### src/rtl/mbc_bank_ctrl.sv
// mbc_bank_ctrl: cartridge memory bank controller (MBC5-style wide ROM
// banking, optional MBC1 bank-zero compatibility).
// Register writes commit on the falling edge of the CPU write strobe.
// Reads are translated combinationally into ROM/RAM addresses and selects.
// Define RTC_EN to build in the MBC3-style real-time clock.
module mbc_bank_ctrl #(
  parameter int ROM_BANK_BITS = 9,
  parameter int RAM_BANK_BITS = 4,
  parameter int MBC1_COMPAT   = 0,
  localparam int OW = ((14 + ROM_BANK_BITS) > (13 + RAM_BANK_BITS)) ?
                      (14 + ROM_BANK_BITS) : (13 + RAM_BANK_BITS)
) (
  input  logic          clk,
  input  logic          reset_n,
  input  logic [15:0]   iadr,
  input  logic [7:0]    data,
  input  logic          write,
  input  logic          rtc_tick,
  output logic [OW-1:0] oadr,
  output logic          sel_rom,
  output logic          sel_ram,
  output logic          sel_rtc,
  output logic [7:0]    rtc_dout
);

  logic                     write_q;
  logic [ROM_BANK_BITS-1:0] rom_bank_q, rom_bank_d;
  logic [3:0]               ram_raw_q, ram_raw_d;
  logic                     ena_ram_q, ena_ram_d;

  logic commit;
  logic wr_ena, wr_rom_lo, wr_rom_hi, wr_ram, wr_latch, wr_ext;
  logic rtc_bank;

  logic [ROM_BANK_BITS-1:0] eff_bank;
  logic [RAM_BANK_BITS-1:0] ram_bank;
  logic                     rom_c, ram_c, rtc_c;

  // One commit per strobe: falling edge of the level write signal.
  assign commit    = write_q & ~write;
  assign wr_ena    = commit && (iadr[15:13] == 3'b000);
  assign wr_rom_lo = commit && (iadr[15:12] == 4'h2);
  assign wr_rom_hi = commit && (iadr[15:12] == 4'h3);
  assign wr_ram    = commit && (iadr[15:13] == 3'b010);
  assign wr_latch  = commit && (iadr[15:13] == 3'b011);
  assign wr_ext    = commit && (iadr[15:13] == 3'b101);

  // Bank register next-state; bits beyond the register width are dropped.
  always_comb begin
    rom_bank_d = rom_bank_q;
    ram_raw_d  = ram_raw_q;
    ena_ram_d  = ena_ram_q;
    for (int i = 0; i < ROM_BANK_BITS; i++) begin
      if (wr_rom_lo && (i < 8))  rom_bank_d[i] = data[i[2:0]];
      if (wr_rom_hi && (i == 8)) rom_bank_d[i] = data[0];
    end
    if (wr_ram) ram_raw_d = data[3:0];
    if (wr_ena) ena_ram_d = (data[3:0] == 4'hA);
  end

  // Bank registers and write-strobe history.
  always_ff @(posedge clk or negedge reset_n) begin
    if (!reset_n) begin
      write_q    <= 1'b0;
      rom_bank_q <= ROM_BANK_BITS'(1);
      ram_raw_q  <= 4'h0;
      ena_ram_q  <= 1'b0;
    end else begin
      write_q    <= write;
      rom_bank_q <= rom_bank_d;
      ram_raw_q  <= ram_raw_d;
      ena_ram_q  <= ena_ram_d;
    end
  end

  // The raw 4-bit RAM bank is kept so RTC register numbers decode even
  // when the RAM bank register is narrower.
  assign ram_bank = RAM_BANK_BITS'(ram_raw_q);

  // Combinational read translation; selects are forced low during reset.
  always_comb begin
    eff_bank = rom_bank_q;
    if ((MBC1_COMPAT != 0) && (rom_bank_q[4:0] == 5'd0))
      eff_bank = rom_bank_q | ROM_BANK_BITS'(1);
    oadr  = OW'(iadr);
    rom_c = 1'b0;
    ram_c = 1'b0;
    rtc_c = 1'b0;
    case (iadr[15:13])
      3'b000, 3'b001: begin
        oadr  = OW'(iadr);
        rom_c = 1'b1;
      end
      3'b010, 3'b011: begin
        oadr  = OW'({eff_bank, iadr[13:0]});
        rom_c = 1'b1;
      end
      3'b101: begin
        oadr = OW'({ram_bank, iadr[12:0]});
        if (rtc_bank) rtc_c = 1'b1;
        else          ram_c = ena_ram_q;
      end
      default: begin
        oadr = OW'(iadr);
      end
    endcase
    sel_rom = rom_c & reset_n;
    sel_ram = ram_c & reset_n;
    sel_rtc = rtc_c & reset_n;
  end

`ifdef RTC_EN
  localparam logic [0:0] LAT_IDLE  = 1'b0;
  localparam logic [0:0] LAT_ARMED = 1'b1;

  logic [5:0] rtc_s_q, rtc_s_d, rtc_m_q, rtc_m_d;
  logic [4:0] rtc_h_q, rtc_h_d;
  logic [8:0] rtc_d_q, rtc_d_d;
  logic       halt_q, halt_d, carry_q, carry_d;
  logic [5:0] sh_s_q, sh_m_q;
  logic [4:0] sh_h_q;
  logic [8:0] sh_d_q;
  logic       sh_halt_q, sh_carry_q;
  logic [0:0] lat_q, lat_d;
  logic       latch_now;
  logic       tick_pend_q, tick_pend_d;
  logic       rtc_wr, adv;

  assign rtc_bank = ena_ram_q && (ram_raw_q >= 4'h8) && (ram_raw_q <= 4'hC);
  assign rtc_wr   = wr_ext && rtc_bank;
  // A tick landing on a register write is deferred one cycle, not lost.
  assign tick_pend_d = rtc_wr && (rtc_tick || tick_pend_q);
  assign adv         = !rtc_wr && (rtc_tick || tick_pend_q) && !halt_q;

  // Live counter next-state. Out-of-range values simply count up and wrap
  // through the natural field width, which never produces a carry.
  // rtc_tick arrives already divided to 1 Hz, so there is no sub-second
  // prescale to clear on a write.
  always_comb begin
    rtc_s_d = rtc_s_q;
    rtc_m_d = rtc_m_q;
    rtc_h_d = rtc_h_q;
    rtc_d_d = rtc_d_q;
    halt_d  = halt_q;
    carry_d = carry_q;
    if (rtc_wr) begin
      case (ram_raw_q)
        4'h8:    rtc_s_d = data[5:0];
        4'h9:    rtc_m_d = data[5:0];
        4'hA:    rtc_h_d = data[4:0];
        4'hB:    rtc_d_d[7:0] = data;
        default: begin
          rtc_d_d[8] = data[0];
          halt_d     = data[6];
          carry_d    = data[7];
        end
      endcase
    end else if (adv) begin
      if (rtc_s_q == 6'd59) begin
        rtc_s_d = 6'd0;
        if (rtc_m_q == 6'd59) begin
          rtc_m_d = 6'd0;
          if (rtc_h_q == 5'd23) begin
            rtc_h_d = 5'd0;
            rtc_d_d = rtc_d_q + 9'd1;
            if (rtc_d_q == 9'd511) carry_d = 1'b1;
          end else begin
            rtc_h_d = rtc_h_q + 5'd1;
          end
        end else begin
          rtc_m_d = rtc_m_q + 6'd1;
        end
      end else begin
        rtc_s_d = rtc_s_q + 6'd1;
      end
    end
  end

  // Latch sequencer: 0x00 arms, a following 0x01 copies live to shadow.
  always_comb begin
    lat_d     = lat_q;
    latch_now = 1'b0;
    if (wr_latch) begin
      if (lat_q == LAT_IDLE) begin
        if (data == 8'h00) lat_d = LAT_ARMED;
      end else begin
        lat_d     = LAT_IDLE;
        latch_now = (data == 8'h01);
      end
    end
  end

  // RTC live counters, shadow copy and sequencer state.
  always_ff @(posedge clk or negedge reset_n) begin
    if (!reset_n) begin
      rtc_s_q     <= 6'd0;
      rtc_m_q     <= 6'd0;
      rtc_h_q     <= 5'd0;
      rtc_d_q     <= 9'd0;
      halt_q      <= 1'b0;
      carry_q     <= 1'b0;
      sh_s_q      <= 6'd0;
      sh_m_q      <= 6'd0;
      sh_h_q      <= 5'd0;
      sh_d_q      <= 9'd0;
      sh_halt_q   <= 1'b0;
      sh_carry_q  <= 1'b0;
      lat_q       <= LAT_IDLE;
      tick_pend_q <= 1'b0;
    end else begin
      rtc_s_q     <= rtc_s_d;
      rtc_m_q     <= rtc_m_d;
      rtc_h_q     <= rtc_h_d;
      rtc_d_q     <= rtc_d_d;
      halt_q      <= halt_d;
      carry_q     <= carry_d;
      lat_q       <= lat_d;
      tick_pend_q <= tick_pend_d;
      if (latch_now) begin
        sh_s_q     <= rtc_s_q;
        sh_m_q     <= rtc_m_q;
        sh_h_q     <= rtc_h_q;
        sh_d_q     <= rtc_d_q;
        sh_halt_q  <= halt_q;
        sh_carry_q <= carry_q;
      end
    end
  end

  // Shadow register read mux, visible only while the RTC is selected.
  always_comb begin
    rtc_dout = 8'h00;
    if (sel_rtc) begin
      case (ram_raw_q)
        4'h8:    rtc_dout = {2'b00, sh_s_q};
        4'h9:    rtc_dout = {2'b00, sh_m_q};
        4'hA:    rtc_dout = {3'b000, sh_h_q};
        4'hB:    rtc_dout = sh_d_q[7:0];
        default: rtc_dout = {sh_carry_q, sh_halt_q, 5'b00000, sh_d_q[8]};
      endcase
    end
  end
`else
  logic unused_rtc_tick;
  assign unused_rtc_tick = rtc_tick | wr_latch | wr_ext;
  assign rtc_bank        = 1'b0;
  assign rtc_dout        = 8'h00;
`endif

endmodule
### config.mk
export PLATFORM = asap7
export DESIGN_NAME = mbc_bank_ctrl
export DESIGN_NICKNAME = d
export VERILOG_FILES = /design/src/rtl/mbc_bank_ctrl.sv
export SDC_FILE = /design/constraint.sdc
export NUM_CORES = 1
export LEC_CHECK = 0
export ABC_AREA = 1
export BUFFER_PORTS_ARGS = -buffer_cell BUFx2_ASAP7_75t_R
export CAP_MARGIN = 20
export CORE_ASPECT_RATIO = 1.75
export CORE_MARGIN = 1
export CORE_UTILIZATION = 36
export CORNER = TC
export DETAILED_ROUTE_END_ITERATION = 7
export PLACE_DENSITY = 0.68
export SKIP_LAST_GASP = 1
export SYNTH_ARGS = -nofsm -noshare
export SYNTH_HDL_FRONTEND = slang
export SYNTH_SLANG_ARGS = --single-unit
### constraint.sdc
# times in ps, capacitances in fF
create_clock -name clk -period 210 [get_ports clk]
set_input_delay 42 -clock clk [delete_from_list [all_inputs] [get_ports clk]]
set_output_delay 42 -clock clk [all_outputs]
set_load 2 [all_outputs]
### asap7_excerpts/config.mk
# Excerpt of asap7/config.mk
# The design's config.mk overrides what is set with ?=.
export DONT_USE_CELLS          = *x1p*_ASAP7* *xp*_ASAP7*
export DONT_USE_CELLS          += SDF* ICG*
export MIN_ROUTING_LAYER       ?= M2
export MIN_CLK_ROUTING_LAYER   ?= M4
export MAX_ROUTING_LAYER       ?= M7
### asap7_excerpts/tech.lef
# Excerpt of asap7/lef/asap7_tech_1x_201209.lef
LAYER M1
  TYPE ROUTING ;
  DIRECTION VERTICAL ;
  PITCH 0.036 ;
  WIDTH 0.018 ;
END M1
LAYER M2
  TYPE ROUTING ;
  DIRECTION HORIZONTAL ;
  WIDTH 0.018 ;
  PITCH 0.045 0.036 ;
END M2
LAYER M3
  TYPE ROUTING ;
  DIRECTION VERTICAL ;
  PITCH 0.036 ;
  WIDTH 0.018 ;
END M3
LAYER M4
  TYPE ROUTING ;
  DIRECTION HORIZONTAL ;
  PITCH 0.048 ;
  WIDTH 0.024 ;
END M4
LAYER M5
  TYPE ROUTING ;
  DIRECTION VERTICAL ;
  PITCH 0.048 ;
  WIDTH 0.024 ;
END M5
LAYER M6
  TYPE ROUTING ;
  DIRECTION HORIZONTAL ;
  PITCH 0.064 ;
  WIDTH 0.032 ;
END M6
LAYER M7
  TYPE ROUTING ;
  DIRECTION VERTICAL ;
  PITCH 0.064 ;
  WIDTH 0.032 ;
  TYPE ROUTING ;
  DIRECTION VERTICAL ;
END M7
# Excerpt of asap7/lef/asap7sc7p5t_28_R_1x_220121a.lef
SITE asap7sc7p5t
  CLASS CORE ;
  SIZE 0.054 BY 0.270 ;
END asap7sc7p5t
### asap7_excerpts/setRC.tcl
# Excerpt of asap7/setRC.tcl
# kohm/um and fF/um, for estimates until the routed wires are extracted.
set_layer_rc -layer M2 -resistance 4.62311E-02 -capacitance 1.84542E-01
set_layer_rc -layer M3 -resistance 3.63251E-02 -capacitance 1.53955E-01
set_layer_rc -layer M4 -resistance 2.03083E-02 -capacitance 1.89434E-01
set_layer_rc -layer M5 -resistance 1.93005E-02 -capacitance 1.71593E-01
set_layer_rc -layer M6 -resistance 1.18619E-02 -capacitance 1.76146E-01
set_layer_rc -layer M7 -resistance 1.25311E-02 -capacitance 1.47030E-01
set_wire_rc -signal -resistance 3.23151E-02 -capacitance 1.73323E-01
set_wire_rc -clock -resistance 5.13971E-02 -capacitance 1.44549E-01
### asap7_excerpts/cells.lib
/* Excerpt of the cell library that the flow read, with its values unchanged. It holds, for a
   selection of cell families, the type with the most total area after synthesis of run 1. It also
   covers part of the worst setup path after synthesis of run 1. Some of that path's arcs have their
   delay table, with only the index points near the path's slews and loads. Further tables are
   examples, with their first few index points only. Units and nominal conditions, the same in each
   file, are given once. Everything else is left out. */
/* asap7/lib/NLDM/asap7sc7p5t_INVBUF_RVT_TT_nldm_220122.lib.gz */
library (asap7sc7p5t_INVBUF_RVT_TT_nldm_211120) {
  delay_model : table_lookup;
  capacitive_load_unit (1,ff);
  leakage_power_unit : "1pW";
  time_unit : "1ps";
  voltage_unit : "1V";
  input_threshold_pct_fall : 50;
  input_threshold_pct_rise : 50;
  nom_temperature : 25;
  nom_voltage : 0.7;
  output_threshold_pct_fall : 50;
  output_threshold_pct_rise : 50;
  slew_lower_threshold_pct_fall : 10;
  slew_lower_threshold_pct_rise : 10;
  slew_upper_threshold_pct_fall : 90;
  slew_upper_threshold_pct_rise : 90;
  operating_conditions (PVT_0P7V_25C) {
    process : 1;
    temperature : 25;
    voltage : 0.7;
  }
  cell (BUFx2_ASAP7_75t_R) {
    area : 0.0729;
    leakage_power () {
      value : 136.426;
    }
    pin (Y) {
      direction : output;
      function : "A";
    }
    pin (A) {
      direction : input;
      capacitance : 0.534279;
      rise_capacitance : 0.534279;
      fall_capacitance : 0.53423;
    }
  }
}
/* asap7/lib/NLDM/asap7sc7p5t_OA_RVT_TT_nldm_211120.lib.gz */
library (asap7sc7p5t_OA_RVT_TT_nldm_211120) {
  lu_table_template (delay_template_7x7_x1) {
    variable_1 : input_net_transition;
    variable_2 : total_output_net_capacitance;
  }
  cell (OAI21x1_ASAP7_75t_R) {
    area : 0.11664;
    leakage_power () {
      value : 140.085;
    }
    pin (Y) {
      direction : output;
      function : "(!A1 * !A2) + (!B)";
      timing () {
        related_pin : "A2";
        timing_sense : negative_unate;
        timing_type : combinational;
        cell_fall (delay_template_7x7_x1) {
          index_1 ("40, 80");
          index_2 ("0.72, 1.44");
          values ( \
            "14.0621, 16.9359", \
            "17.9028, 21.7487" \
          );
        }
      }
    }
    pin (A1) {
      direction : input;
      capacitance : 1.1124;
      rise_capacitance : 1.1124;
      fall_capacitance : 1.09705;
    }
    pin (A2) {
      direction : input;
      capacitance : 0.952497;
      rise_capacitance : 0.952497;
      fall_capacitance : 0.952422;
    }
    pin (B) {
      direction : input;
      capacitance : 1.25069;
      rise_capacitance : 1.24855;
      fall_capacitance : 1.25069;
    }
  }
}
/* asap7/lib/NLDM/asap7sc7p5t_SEQ_RVT_TT_nldm_220123.lib */
library (asap7sc7p5t_SEQ_RVT_TT_nldm_220123) {
  lu_table_template (delay_template_7x7) {
    variable_1 : input_net_transition;
    variable_2 : total_output_net_capacitance;
  }
  power_lut_template (passive_power_template_7x1) {
    variable_1 : input_transition_time;
  }
  cell (DFFASRHQNx1_ASAP7_75t_R) {
    area : 0.37908;
    leakage_power () {
      value : 288.555;
    }
    pin (QN) {
      direction : output;
      function : "IQN";
      timing () {
        related_pin : "CLK";
        timing_sense : non_unate;
        timing_type : rising_edge;
        cell_rise (delay_template_7x7) {
          index_1 ("5, 10, 20");
          index_2 ("2.88, 5.76, 11.52");
          values ( \
            "65.0016, 79.1087, 103.387", \
            "66.7304, 80.8384, 105.117", \
            "70.0939, 84.197, 108.496" \
          );
        }
      }
    }
    pin (CLK) {
      direction : input;
      capacitance : 0.462899;
      rise_capacitance : 0.462899;
      fall_capacitance : 0.461096;
      internal_power () {
        when : "(!D * !RESETN * !SETN * !QN)";
        rise_power (passive_power_template_7x1) {
          index_1 ("5, 10");
          values ( \
            "0.267014, 0.264108" \
          );
        }
      }
    }
    pin (D) {
      direction : input;
      capacitance : 0.561679;
      rise_capacitance : 0.561679;
      fall_capacitance : 0.558755;
    }
    pin (RESETN) {
      direction : input;
      capacitance : 0.73979;
      rise_capacitance : 0.73979;
      fall_capacitance : 0.737324;
    }
    pin (SETN) {
      direction : input;
      capacitance : 1.07945;
      rise_capacitance : 1.07724;
      fall_capacitance : 1.07945;
    }
    ff (IQN,IQNN) {
      clear : "!SETN";
      clocked_on : "CLK";
      next_state : "!D";
      preset : "!RESETN";
    }
  }
}
/* asap7/lib/NLDM/asap7sc7p5t_SIMPLE_RVT_TT_nldm_211120.lib.gz */
library (asap7sc7p5t_SIMPLE_RVT_TT_nldm_211120) {
  lu_table_template (delay_template_7x7_x1) {
    variable_1 : input_net_transition;
    variable_2 : total_output_net_capacitance;
  }
  cell (NAND2x1_ASAP7_75t_R) {
    area : 0.08748;
    pin (Y) {
      direction : output;
      function : "(!A) + (!B)";
      timing () {
        related_pin : "B";
        timing_sense : negative_unate;
        timing_type : combinational;
        cell_rise (delay_template_7x7_x1) {
          index_1 ("10, 20, 40, 80");
          index_2 ("2.88, 5.76");
          values ( \
            "19.0423, 30.5922", \
            "22.6515, 34.1504", \
            "29.8862, 41.8162", \
            "40.686, 55.8825" \
          );
        }
      }
    }
    pin (A) {
      direction : input;
      capacitance : 0.990183;
      rise_capacitance : 0.990183;
      fall_capacitance : 0.953971;
    }
    pin (B) {
      direction : input;
      capacitance : 0.990331;
      rise_capacitance : 0.988843;
      fall_capacitance : 0.990331;
    }
  }
  cell (NOR2x2_ASAP7_75t_R) {
    area : 0.1458;
    pin (Y) {
      direction : output;
      function : "(!A * !B)";
      timing () {
        related_pin : "A";
        timing_sense : negative_unate;
        timing_type : combinational;
        cell_fall (delay_template_7x7_x1) {
          index_1 ("40, 80, 160");
          index_2 ("2.88, 5.76");
          values ( \
            "21.9103, 27.9938", \
            "29.2631, 37.7358", \
            "39.7277, 51.1371" \
          );
        }
      }
    }
    pin (A) {
      direction : input;
      capacitance : 1.93079;
      rise_capacitance : 1.86264;
      fall_capacitance : 1.93079;
    }
    pin (B) {
      direction : input;
      capacitance : 2.05083;
      rise_capacitance : 2.05083;
      fall_capacitance : 2.04352;
    }
  }
}
-- After elaboration in Yosys (flattened, before gate mapping)
Index checks and enable logic that the tools add are counted.
- register bits after elaboration: 15
- input bits: 28
- equal/unequal tests: 7
- multiplexer cells: 3
- bitwise logic cells: 4
- reduce and logical (&&, ||, !) cells: 7
- operators by type and width (cell ; number):
    23-bit one-hot mux with 2 select lines ; 1
    4-bit by 2-bit equality test with 1-bit output, second input constant ; 2
    3-bit by 2-bit equality test with 1-bit output, second input constant ; 2
    4-bit equality test, second input constant ; 1
    1-bit logical AND ; 4
    4-bit OR reduction ; 1
    1-bit AND ; 3
    3-bit by 1-bit equality test with 1-bit output, second input constant ; 1
    3-bit equality test, second input constant ; 1
    3-bit zero test ; 1
    1-bit 2-to-1 mux ; 2
    2-bit OR reduction ; 1
    1-bit NOT ; 1

-- Longest topological paths before layout
Gate-level depths: netlist of run 1.
- depth in word-level cells: 4
- mapped depth: 5

-- Worst setup path before layout of run 1
No wires, ideal clock.
- path type: register -> register
- from: reg write_q
- to: reg ram_raw_q[0] (netlist: ram_bank[0])
- arrival: 158.0 ps
- data required time: 184.4 ps
- path slack: 26.5 ps
- cell stages (with the launch flop): 5
- path buffers: 0
- path through: DFFASRHQNx1 > NOR2x2 > NAND2x1 > OAI21x1 > OAI21x1
- longest elaborated chain between the ends: 2
- ends and longest elaborated chain (what ; line ; RTL):
    start, declared ; 26 ; logic write_q;
    start signal, assigned ; 69 ; write_q <= write;
    1-bit AND ; 40 ; assign commit = write_q & ~write;
    1-bit logical AND ; 44 ; assign wr_ram = commit && (iadr[15:13] == 3'b010);
    end signal, assigned ; 71 ; ram_raw_q <= ram_raw_d;
    end, declared ; 28 ; logic [3:0] ram_raw_q, ram_raw_d;
No other way between the ends.
A chain may end at the register's enable or synchronous reset.

-- Worst setup path after layout of run 1
- from: reg rom_bank_q[0] (netlist: eff_bank[0])
- to: out oadr[14]
- longest elaborated chain between the ends: 1
- ends and longest elaborated chain (what ; line ; RTL):
    start, declared ; 27 ; logic [ROM_BANK_BITS-1:0] rom_bank_q, rom_bank_d;
    start signal, assigned ; 70 ; rom_bank_q <= rom_bank_d;
    23-bit one-hot mux with 2 select lines ; 89 ; case (iadr[15:13])
    end, declared ; 19 ; output logic [OW-1:0] oadr,
No other way between the ends.

-- Cells and area after synthesis of run 1, for the excerpt's cell types
- cells by type (library cell ; number ; total area (sq um)):
    DFFASRHQNx1 ; 15 ; 5.686
    OAI21x1 ; 28 ; 3.266
    BUFx2 ; 22 ; 1.604
    NAND2x1 ; 6 ; 0.525
    NOR2x2 ; 2 ; 0.292
    types not in the excerpt (16) ; 59 ; 4.622
    all cells ; 132 ; 15.994

-- Worst setup path after synthesis of run 1, arc by arc
No wires, ideal clock.
- path type: register -> register
- clock arrival at the launching flip-flop: 0.0 ps
- arcs (library cell ; timing arc ; edges ; input transition (ps) ; load capacitance (fF) ; arc delay (ps) ; arrival at the output (ps)):
    DFFASRHQNx1 ; CLK to QN ; rise to rise ; 0.0 ; 4.49 ; 71.2 ; 71.2
    NOR2x2 ; A to Y ; rise to fall ; 52.7 ; 4.02 ; 27.0 ; 98.1
    NAND2x1 ; B to Y ; fall to rise ; 28.4 ; 4.76 ; 33.3 ; 131.4
    OAI21x1 ; A2 to Y ; rise to fall ; 48.4 ; 1.25 ; 17.1 ; 148.6
    OAI21x1 ; B to Y ; fall to rise ; 19.2 ; 0.56 ; 9.4 ; 158.0
- arrival: 158.0 ps
- data required time: 184.4 ps
- path slack: 26.5 ps

==> results.sh, run 1 <==
export IMPL_switchingPower_mw=0.0878
export IMPL_worstSkewPairLatency_ps=44
export IMPL_antenna_left=0
export IMPL_drive_above_1_share=0.354
export IMPL_fin_ws_ps=-14.1
export IMPL_routed_wl_um=312
export IMPL_cp_max_fo=2
export IMPL_seq_area_frac_synth=0.356
export IMPL_yosysTopAreaCell="DFFASRHQNx1"
export IMPL_overflow=0
export IMPL_netlist_area_um2=16.0
export IMPL_grt_pass1_vias=1186
export IMPL_layout_nets=207
export IMPL_clock_sinks=15
export IMPL_via_per_inst=4.86
export IMPL_finalCritPeriodShare=1.07
export IMPL_dieArea_um2=76.1
export IMPL_hp_class="in2async"
export IMPL_arrival_ps=182
export IMPL_ys_top_cells_by_area="DFFASRHQNx1 36%, OAI21x1 20%, BUFx2 10%"
export IMPL_syn2layout_area_growth_pct=30.1
export IMPL_wl_m3_um=183
export IMPL_clkSlewWorstSetupHoldPaths_ps=28
export IMPL_place_area_um2=19.2
export IMPL_synth_top_area_share=0.356
export IMPL_slew_headroom=0.801
export IMPL_worst_setup_path_start_kind="register"
export IMPL_die_x_um=7.04
export IMPL_ys_ff_latch=15
export IMPL_period_needed_ps=224
export IMPL_p_sw_frac=0.353
export IMPL_worst_pin_slew_ps=63.7
export IMPL_grt_pass1_wl_um=489
export IMPL_diodes=0
export IMPL_violations="setup timing"
export IMPL_cellInternalPower_mw=0.161
export IMPL_grtUsageTotal=0.0505
export IMPL_crit_required_ps=168
export IMPL_initial_core_util=0.373
export IMPL_dp_slack_ps=5.28
export IMPL_final_area_um2=20.8
export IMPL_p_leak_nw=14.1
export IMPL_globalplace_congestion=0.495
export IMPL_clock_path_buffers=2
export IMPL_rows=32
export IMPL_synth_area_per_cell_um2=0.121
export IMPL_tritoncts="built"
export IMPL_pin_count=62
export IMPL_yosysMostFrequentCell="OAI21x1"
export IMPL_grt_max_degree=12
export IMPL_wl_m2_um=83
export IMPL_maxCapViolCount=0
export IMPL_peakVddDrop_mv=3.60
export IMPL_clock_skew_ps=3.89
export IMPL_synth_common_cells="28 x OAI21x1, 26 x INVx1, 22 x BUFx2"
export IMPL_combPwrFrac=0.387
export IMPL_synth_xor_area_share=0
export IMPL_rsz0062_at_grt="yes"
export IMPL_yosysWarnings=1
export IMPL_cp_end_kind="output pin"
export IMPL_htree_levels=1
export IMPL_maxSlewViolCount=0
export IMPL_synthFlopType="DFFASRHQNx1"
export IMPL_synthAdderAreaFrac=0
export IMPL_first_pass_iters=2
export IMPL_hold_viol_final=0
export IMPL_num_vias=1177
export IMPL_synth_compound_area_frac=0.231
export IMPL_fmax_mhz=4460
export IMPL_cts_root_buf="BUFx2"
export IMPL_wl_per_cell_um=1.29
export IMPL_pwr_density_cell_mw_per_mm2=12000
export IMPL_synthArstFlopShare=1.00
export IMPL_status="complete, but fails checks"
export IMPL_cts_buffers=3
export IMPL_drt_iter0_drc=22
export IMPL_critical_path_class="reg2out"
export IMPL_die_h_um=10.8
export IMPL_setup_tns_ps=-34.5
export IMPL_setup_viol=3
export IMPL_clkPwrFrac=0.249
export IMPL_hpwlAfterDp_um=269
export IMPL_fin_util=0.485
export IMPL_seqPwrFrac=0.364
export IMPL_nFillCells=248
export IMPL_syn_inst=132
export IMPL_synth_cell_types=21
export IMPL_wl_m4_um=19
export IMPL_core_um2=42.9
export IMPL_route_detailed_drc=0
export IMPL_synth_comb_area_leader="compound AO/OA/AOI/OAI gates"
export IMPL_synth_simple_area_share=0.191
export IMPL_port_buffers=27
[placed cells by master (no fill, tap or decap)]
| cell type | netlist | layout |
|---|---|---|
| OAI21x1 | 28 | 28 |
| BUFx3 | 0 | 26 |
| INVx1 | 26 | 23 |
| BUFx2 | 22 | 22 |
| DFFASRHQNx1 | 15 | 15 |
| TIEHIx1 | 1 | 15 |
| AND3x1 | 11 | 10 |
| TIELOx1 | 1 | 9 |
| NAND2x1 | 6 | 6 |
| INVx2 | 2 | 5 |
| NOR3x1 | 3 | 3 |
| NAND2x2 | 3 | 3 |
| AO21x1 | 2 | 2 |
| NOR2x1 | 2 | 2 |
| NOR2x2 | 2 | 2 |
| AND3x2 | 0 | 1 |
| OAI22x1 | 1 | 1 |
| OA21x2 | 1 | 1 |
| INVx3 | 1 | 1 |
| AND2x2 | 1 | 1 |
| OR3x1 | 1 | 1 |
| BUFx10 | 0 | 1 |
[repair_timing]
action / 4_1_cts / 5_1_grt
hold buffers: 1 / 1
pin swaps: 0 / 1
cloned: 0 / 0
setup endpoints to repair: 10 / 11
gates resized for setup: 6 / 8
endpoints found under the hold margin: 7 / 1
setup buffers: 9 / 1
[cell type report]
class	count	area, um^2	share of cell area
Sequential cell	15	5.69	0.273
Timing Repair Buffer	45	3.66	0.176
Tap cell	64	1.87	0.0897
Clock buffer	4	0.423	0.0203
Multi-Input combinational cell	61	6.75	0.324
Inverter	29	1.37	0.0659
Tie cell	24	1.05	0.0505
[worst paths after layout]
check,startpoint,endpoint,slack (ps),depth (start not counted)
max in group asynchronous,reset_n,ram_bank[0],145,3
min reg2reg,ram_bank[1],ram_bank[1],64,3
max reg2reg,write_q,ram_bank[0],24,4
min,reset_n,ena_ram_q,9,2
max,eff_bank[0],oadr[14],-14,4
min in group clk,data[5],eff_bank[5],12,3
[through the flow]
step | hold WS (ps) | instances | power, mW
4_1_cts | 3.10 | 240 | 0.248
3_3_place_gp | 45.0 | 226 | 0.170
6_report | 9.26 | 242 | 0.249
2_1_floorplan | 15.3 | 154 | 0.163
5_1_grt | 7.35 | 242 | 0.259
3_5_place_dp | 45.3 | 226 | 0.172
[kinds of logic after synthesis]
group,after synthesis
AOI/OAI and AO/OA,32
and+or+nand+nor,29
buffers and inverters,54
DFF,15
other,2
[per-layer routing]
metal / track usage / part of all wire / vias up
M7: 0 / 0 / -
M6: 0 / 0 / 0
M5: 0.0293 / 0.083 / 0
M4: 0.00547 / 0.061 / 51
M3: 0.127 / 0.59 / 63
M2: 0.0789 / 0.27 / 608
M1: - / - / 455
[critical path, cell delays in order (launching register included)]
cell,delay [ps]
DFFASRHQNx1,62
INVx2,10
OA21x2,25
AO21x1,22
BUFx3,19
[registers in the layout, summed over array words and instances, names as in the netlist]
name,flops
ena_ram_q,1
eff_bank,9
ram_bank,4
write_q,1
[power by group through the flow]
stage	clock network [mW]	registers, mW	logic [mW]
6_report	0.0619	0.0905	0.0963
2_1_floorplan	0	0.0915	0.0711
3_3_place_gp	0	0.0916	0.0785
5_1_grt	0.0661	0.0911	0.101
4_1_cts	0.0626	0.0905	0.0950
3_5_place_dp	0	0.0919	0.0806
Note: power is estimated with default switching activity, not from simulation.
==> inputs of run 2 (changes only) <==
--- a/config.mk
+++ b/config.mk
@@ -14,6 +14,7 @@
 export CORNER = TC
 export DETAILED_ROUTE_END_ITERATION = 7
 export PLACE_DENSITY = 0.68
+export REMOVE_ABC_BUFFERS = 1
 export SKIP_LAST_GASP = 1
 export SYNTH_ARGS = -nofsm -noshare
 export SYNTH_HDL_FRONTEND = slang
==> constraint.sdc (replaced) <==
# times in ps, capacitances in fF
create_clock -name clk -period 247 [get_ports clk]
set_input_delay 49.4 -clock clk [delete_from_list [all_inputs] [get_ports clk]]
set_output_delay 49.4 -clock clk [all_outputs]
set_load 2 [all_outputs]
==> results.sh, run 2 (same netlist as run 1, synthesis figures left out) <==
export IMPL_antenna_left=0
export IMPL_htree_levels=1
export IMPL_drive_above_1_share=0.270
export IMPL_cpPeakStageDelay_ps=60
export IMPL_mostFrequentLayoutCells="30 x BUFx2, 28 x OAI21x1, 26 x INVx1"
export IMPL_cpMaxStageDelayCell="DFFASRHQNx1"
export IMPL_worstSkewPairLatency_ps=43
export IMPL_peakVddDrop_mv=4.18
export IMPL_status="completed"
export IMPL_largest_register_ffs=9
export IMPL_grt_pass1_wl_um=528
export IMPL_regToRegStartpoint="write_q"
export IMPL_dieArea_um2=76.1
export IMPL_ctsHoldBuffers=0
export IMPL_min_path_cells=1
export IMPL_place_area_um2=18.9
export IMPL_die_h_um=10.8
export IMPL_clock_sinks=15
export IMPL_grtUsageTotal=0.0561
export IMPL_maxSlewViolCount=0
export IMPL_cellInternalPower_mw=0.125
export IMPL_clock_skew_ps=2.16
export IMPL_maxCapViolCount=0
export IMPL_period_needed_ps=239
export IMPL_hold_path_end="write_q"
export IMPL_cts_resized=0
export IMPL_critical_path_class="reg2out"
export IMPL_seqPwrFrac=0.391
export IMPL_hp_class="in2reg"
export IMPL_setup_tns_ps=0
export IMPL_wl_per_cell_um=1.45
export IMPL_mostFrequentLayoutCell="BUFx2"
export IMPL_grt_pass1_vias=1192
export IMPL_path_cells="INVx1 -> OA21x2 -> AO21x1 -> BUFx2"
export IMPL_combPwrFrac=0.339
export IMPL_cp_end_kind="output pin"
export IMPL_fin_util=0.450
export IMPL_routed_wl_um=330
export IMPL_worst_setup_path_start_kind="register"
export IMPL_switchingPower_mw=0.0717
export IMPL_diodes=0
export IMPL_finalCritPeriodShare=0.967
export IMPL_fin_hold_ws_ps=12.0
export IMPL_port_buffers=27
export IMPL_first_pass_iters=2
export IMPL_cp_max_fo=2
export IMPL_route_detailed_drc=0
export IMPL_nFillCells=259
export IMPL_crit_required_ps=198
export IMPL_hold_start="write"
export IMPL_slew_headroom=0.803
export IMPL_clkPwrFrac=0.270
export IMPL_layout_nets=192
export IMPL_p_sw_frac=0.365
export IMPL_globalplace_congestion=0.491
export IMPL_clkSlewWorstSetupHoldPaths_ps=29
export IMPL_total_power_mw=0.196
export IMPL_rsz0062_at_grt="no"
export IMPL_cp_top_family="flip-flops"
export IMPL_hpwlAfterDp_um=285
export IMPL_pin_count=62
export IMPL_via_per_inst=4.95
export IMPL_rr_endpoint="ram_bank[0]"
export IMPL_tritoncts="built"
export IMPL_final_area_um2=19.3
export IMPL_syn2layout_area_growth_pct=20.8
export IMPL_pwr_density_cell_mw_per_mm2=10200
export IMPL_clock_path_buffers=2
export IMPL_worst_pin_slew_ps=63.1
export IMPL_cts_setup_buffers=0
export IMPL_fmax_mhz=4190
export IMPL_num_vias=1124
export IMPL_core_um2=42.9
export IMPL_arrival_ps=190
export IMPL_setup_viol=0
export IMPL_die_x_um=7.04
export IMPL_overflow=0
export IMPL_cts_buffers=3
export IMPL_grt_max_degree=16
export IMPL_drt_iter0_drc=18
export IMPL_rrSetupSlack_ps=54
export IMPL_hold_viol_final=0
export IMPL_timing_critical_path_buf_inv=2
export IMPL_p_leak_nw=11.6
export IMPL_reg2reg_depth=4
export IMPL_initial_core_util=0.373
export IMPL_cts_root_buf="BUFx2"
export IMPL_setup_worst_path_start="eff_bank[0]"
export IMPL_rows=32
## run 2: changes by cell type in the layout (fill, tap and decap cells not counted)
cell,before,now
AND3x2,1,0
INVx1,23,26
BUFx3,26,3
BUFx2,22,30
INVx2,5,2
AND3x1,10,11
## run 2: worst max path at each step
| stage | cells past startpoint | end | slack (ps) |
|---|---|---|---|
| finish | 4 | oadr[14] | 8 |
| global route | 4 | oadr[16] | 0.4 |
| CTS | 4 | oadr[14] | 7 |
| detailed placement | 5 | oadr[16] | 23 |
| global placement | 5 | oadr[16] | 23 |
| floorplan | 4 | ram_bank[0] | 63 |
## run 2: metrics by stage
step	cells	setup WS [ps]
floorplan	129	63.5
global placement	223	23.4
detailed placement	223	23.2
finish	227	8.07
global route	227	0.364
CTS	227	7.20
## run 2: power by group through the flow
stage,Clock [mW],Combinational (mW),Sequential (mW)
detailed placement,0,0.0669,0.0786
global placement,0,0.0655,0.0782
finish,0.0531,0.0666,0.0767
global route,0.0561,0.0709,0.0774
CTS,0.0539,0.0670,0.0767
floorplan,0,0.0485,0.0778
## run 2: final cells by class
type / instances / area, um^2 / share of cell area
clock buffer: 4 / 0.423 / 0.0219
inverter: 29 / 1.33 / 0.0687
multi-input combinational: 61 / 6.74 / 0.349
sequential: 15 / 5.69 / 0.294
tap: 64 / 1.87 / 0.0966
tie: 24 / 1.05 / 0.0543
timing repair buffer: 30 / 2.23 / 0.115
## run 2: metal layers
metal / vias to the layer above / track usage / routed length (um)
M1: 425 / - / -
M2: 580 / 0.0841 / 81
M3: 56 / 0.125 / 179
M4: 45 / 0.0230 / 27
M5: 18 / 0.0304 / 33
M6: 0 / 0.0175 / 8
M7: - / 0 / 0
==> inputs of run 3 (changes only) <==
--- a/config.mk
+++ b/config.mk
@@ -10,10 +10,10 @@
 export CAP_MARGIN = 20
 export CORE_ASPECT_RATIO = 1.75
 export CORE_MARGIN = 1
-export CORE_UTILIZATION = 36
+export CORE_UTILIZATION = 47
 export CORNER = TC
 export DETAILED_ROUTE_END_ITERATION = 7
-export PLACE_DENSITY = 0.68
+export PLACE_DENSITY = 0.84
 export REMOVE_ABC_BUFFERS = 1
 export SKIP_LAST_GASP = 1
 export SYNTH_ARGS = -nofsm -noshare
==> results.sh, run 3 (same netlist as run 1, synthesis figures left out) <==
export IMPL_status="completed"
export IMPL_antenna_left=0
export IMPL_crit_required_ps=198
export IMPL_peakVddDrop_mv=2.86
export IMPL_wl_per_cell_um=1.45
export IMPL_die_x_um=6.41
export IMPL_p_leak_nw=11.5
export IMPL_largest_register_ffs=9
export IMPL_rsz0062_at_grt="no"
export IMPL_htree_levels=1
export IMPL_initial_core_util=0.484
export IMPL_globalplace_congestion=0.491
export IMPL_fmax_mhz=4210
export IMPL_grtUsageTotal=0.0642
export IMPL_dieArea_um2=62.3
export IMPL_overflow=0
export IMPL_cts_buffers=3
export IMPL_core_um2=33.1
export IMPL_setup_tns_ps=0
export IMPL_syn2layout_area_growth_pct=18.8
export IMPL_num_vias=1093
export IMPL_rows=28
export IMPL_period_needed_ps=238
export IMPL_port_buffers=27
export IMPL_cts_root_buf="BUFx2"
export IMPL_route_detailed_drc=0
export IMPL_clkSlewWorstSetupHoldPaths_ps=29
export IMPL_worst_setup_path_start_kind="register"
export IMPL_clock_path_buffers=2
export IMPL_cts_setup_buffers=0
export IMPL_setup_viol=0
export IMPL_mostFrequentLayoutCell="BUFx2"
export IMPL_slew_headroom=0.813
export IMPL_clock_skew_ps=4.21
export IMPL_drt_iter0_drc=16
export IMPL_critical_path_class="reg2out"
export IMPL_fin_util=0.575
export IMPL_via_per_inst=5.01
export IMPL_tritoncts="built"
export IMPL_worstSkewPairLatency_ps=44
export IMPL_first_pass_iters=2
export IMPL_ctsHoldBuffers=0
export IMPL_diodes=0
export IMPL_drive_above_1_share=0.265
export IMPL_worst_pin_slew_ps=59.9
export IMPL_mostFrequentLayoutCells="30 x BUFx2, 28 x OAI21x1, 26 x INVx1"
export IMPL_hpwlAfterDp_um=271
export IMPL_routed_wl_um=317
export IMPL_arrival_ps=188
export IMPL_finalCritPeriodShare=0.963
export IMPL_pin_count=62
export IMPL_grt_pass1_vias=1158
export IMPL_layout_nets=191
export IMPL_maxSlewViolCount=0
export IMPL_cts_resized=0
export IMPL_clock_sinks=15
export IMPL_maxCapViolCount=0
export IMPL_cp_max_fo=2
export IMPL_cp_end_kind="output pin"
export IMPL_pwr_density_cell_mw_per_mm2=10300
export IMPL_grt_max_degree=16
export IMPL_hp_class="in2reg"
export IMPL_die_h_um=9.72
export IMPL_hold_viol_final=0
export IMPL_grt_pass1_wl_um=500
run 3: final cells by class:
type,count,area (um^2)
fillers,212,14.1
multi-input cells,61,6.74
tie cells,24,1.05
repair buffers,29,2.14
inverters,29,1.33
clock buffers,4,0.423
flip-flops and latches,15,5.69
well taps,56,1.63
run 3: where the power goes:
part | total (mW) | switching (mW) | leakage (nW) | internal [mW]
clock network | 0.0528 | 0.0234 | 0.512 | 0.0294
registers | 0.0766 | 0.00494 | 2.43 | 0.0716
logic | 0.0664 | 0.0430 | 8.54 | 0.0234
total | 0.196 | 0.0714 | 11.5 | 0.124
run 3: worst max-delay path, stage by stage, from the launching register on:
cell and delay (ps):
DFFASRHQNx1 59, INVx1 15, OA21x2 27, AO21x1 22
BUFx2 22
run 3: worst paths after layout:
path,endpoint,slack [ps],start,cells past startpoint
setup / recovery,oadr[14],9,eff_bank[0],4
hold / removal,write_q,10,write,1
setup reg to reg,ram_bank[3],51,write_q,4
hold reg to reg,eff_bank[6],64,eff_bank[6],3
max in group asynchronous,eff_bank[0],188,reset_n,2
min in group asynchronous,eff_bank[7],21,reset_n,2
run 3: per-layer routing:
metal / up-vias / wire (um) / global-route usage
M7: - / 0 / 0
M6: 0 / 9 / 0.0227
M5: 14 / 32 / 0.0383
M4: 43 / 28 / 0.0221
M3: 62 / 170 / 0.140
M2: 551 / 76 / 0.0975
M1: 423 / - / -
run 3: stage by stage:
stage	power (mW)	hold slack [ps]	setup WS (ps)	instance area (um^2)	std cells
floorplan	0.126	22.7	63.5	14.8	129
global placement	0.143	63.1	24.8	18.6	214
detailed placement	0.145	63.1	23.3	18.6	214
CTS	0.197	10.0	8.78	19.0	218
global route	0.202	7.86	1.28	19.0	218
finish	0.196	10.2	9.24	19.0	218
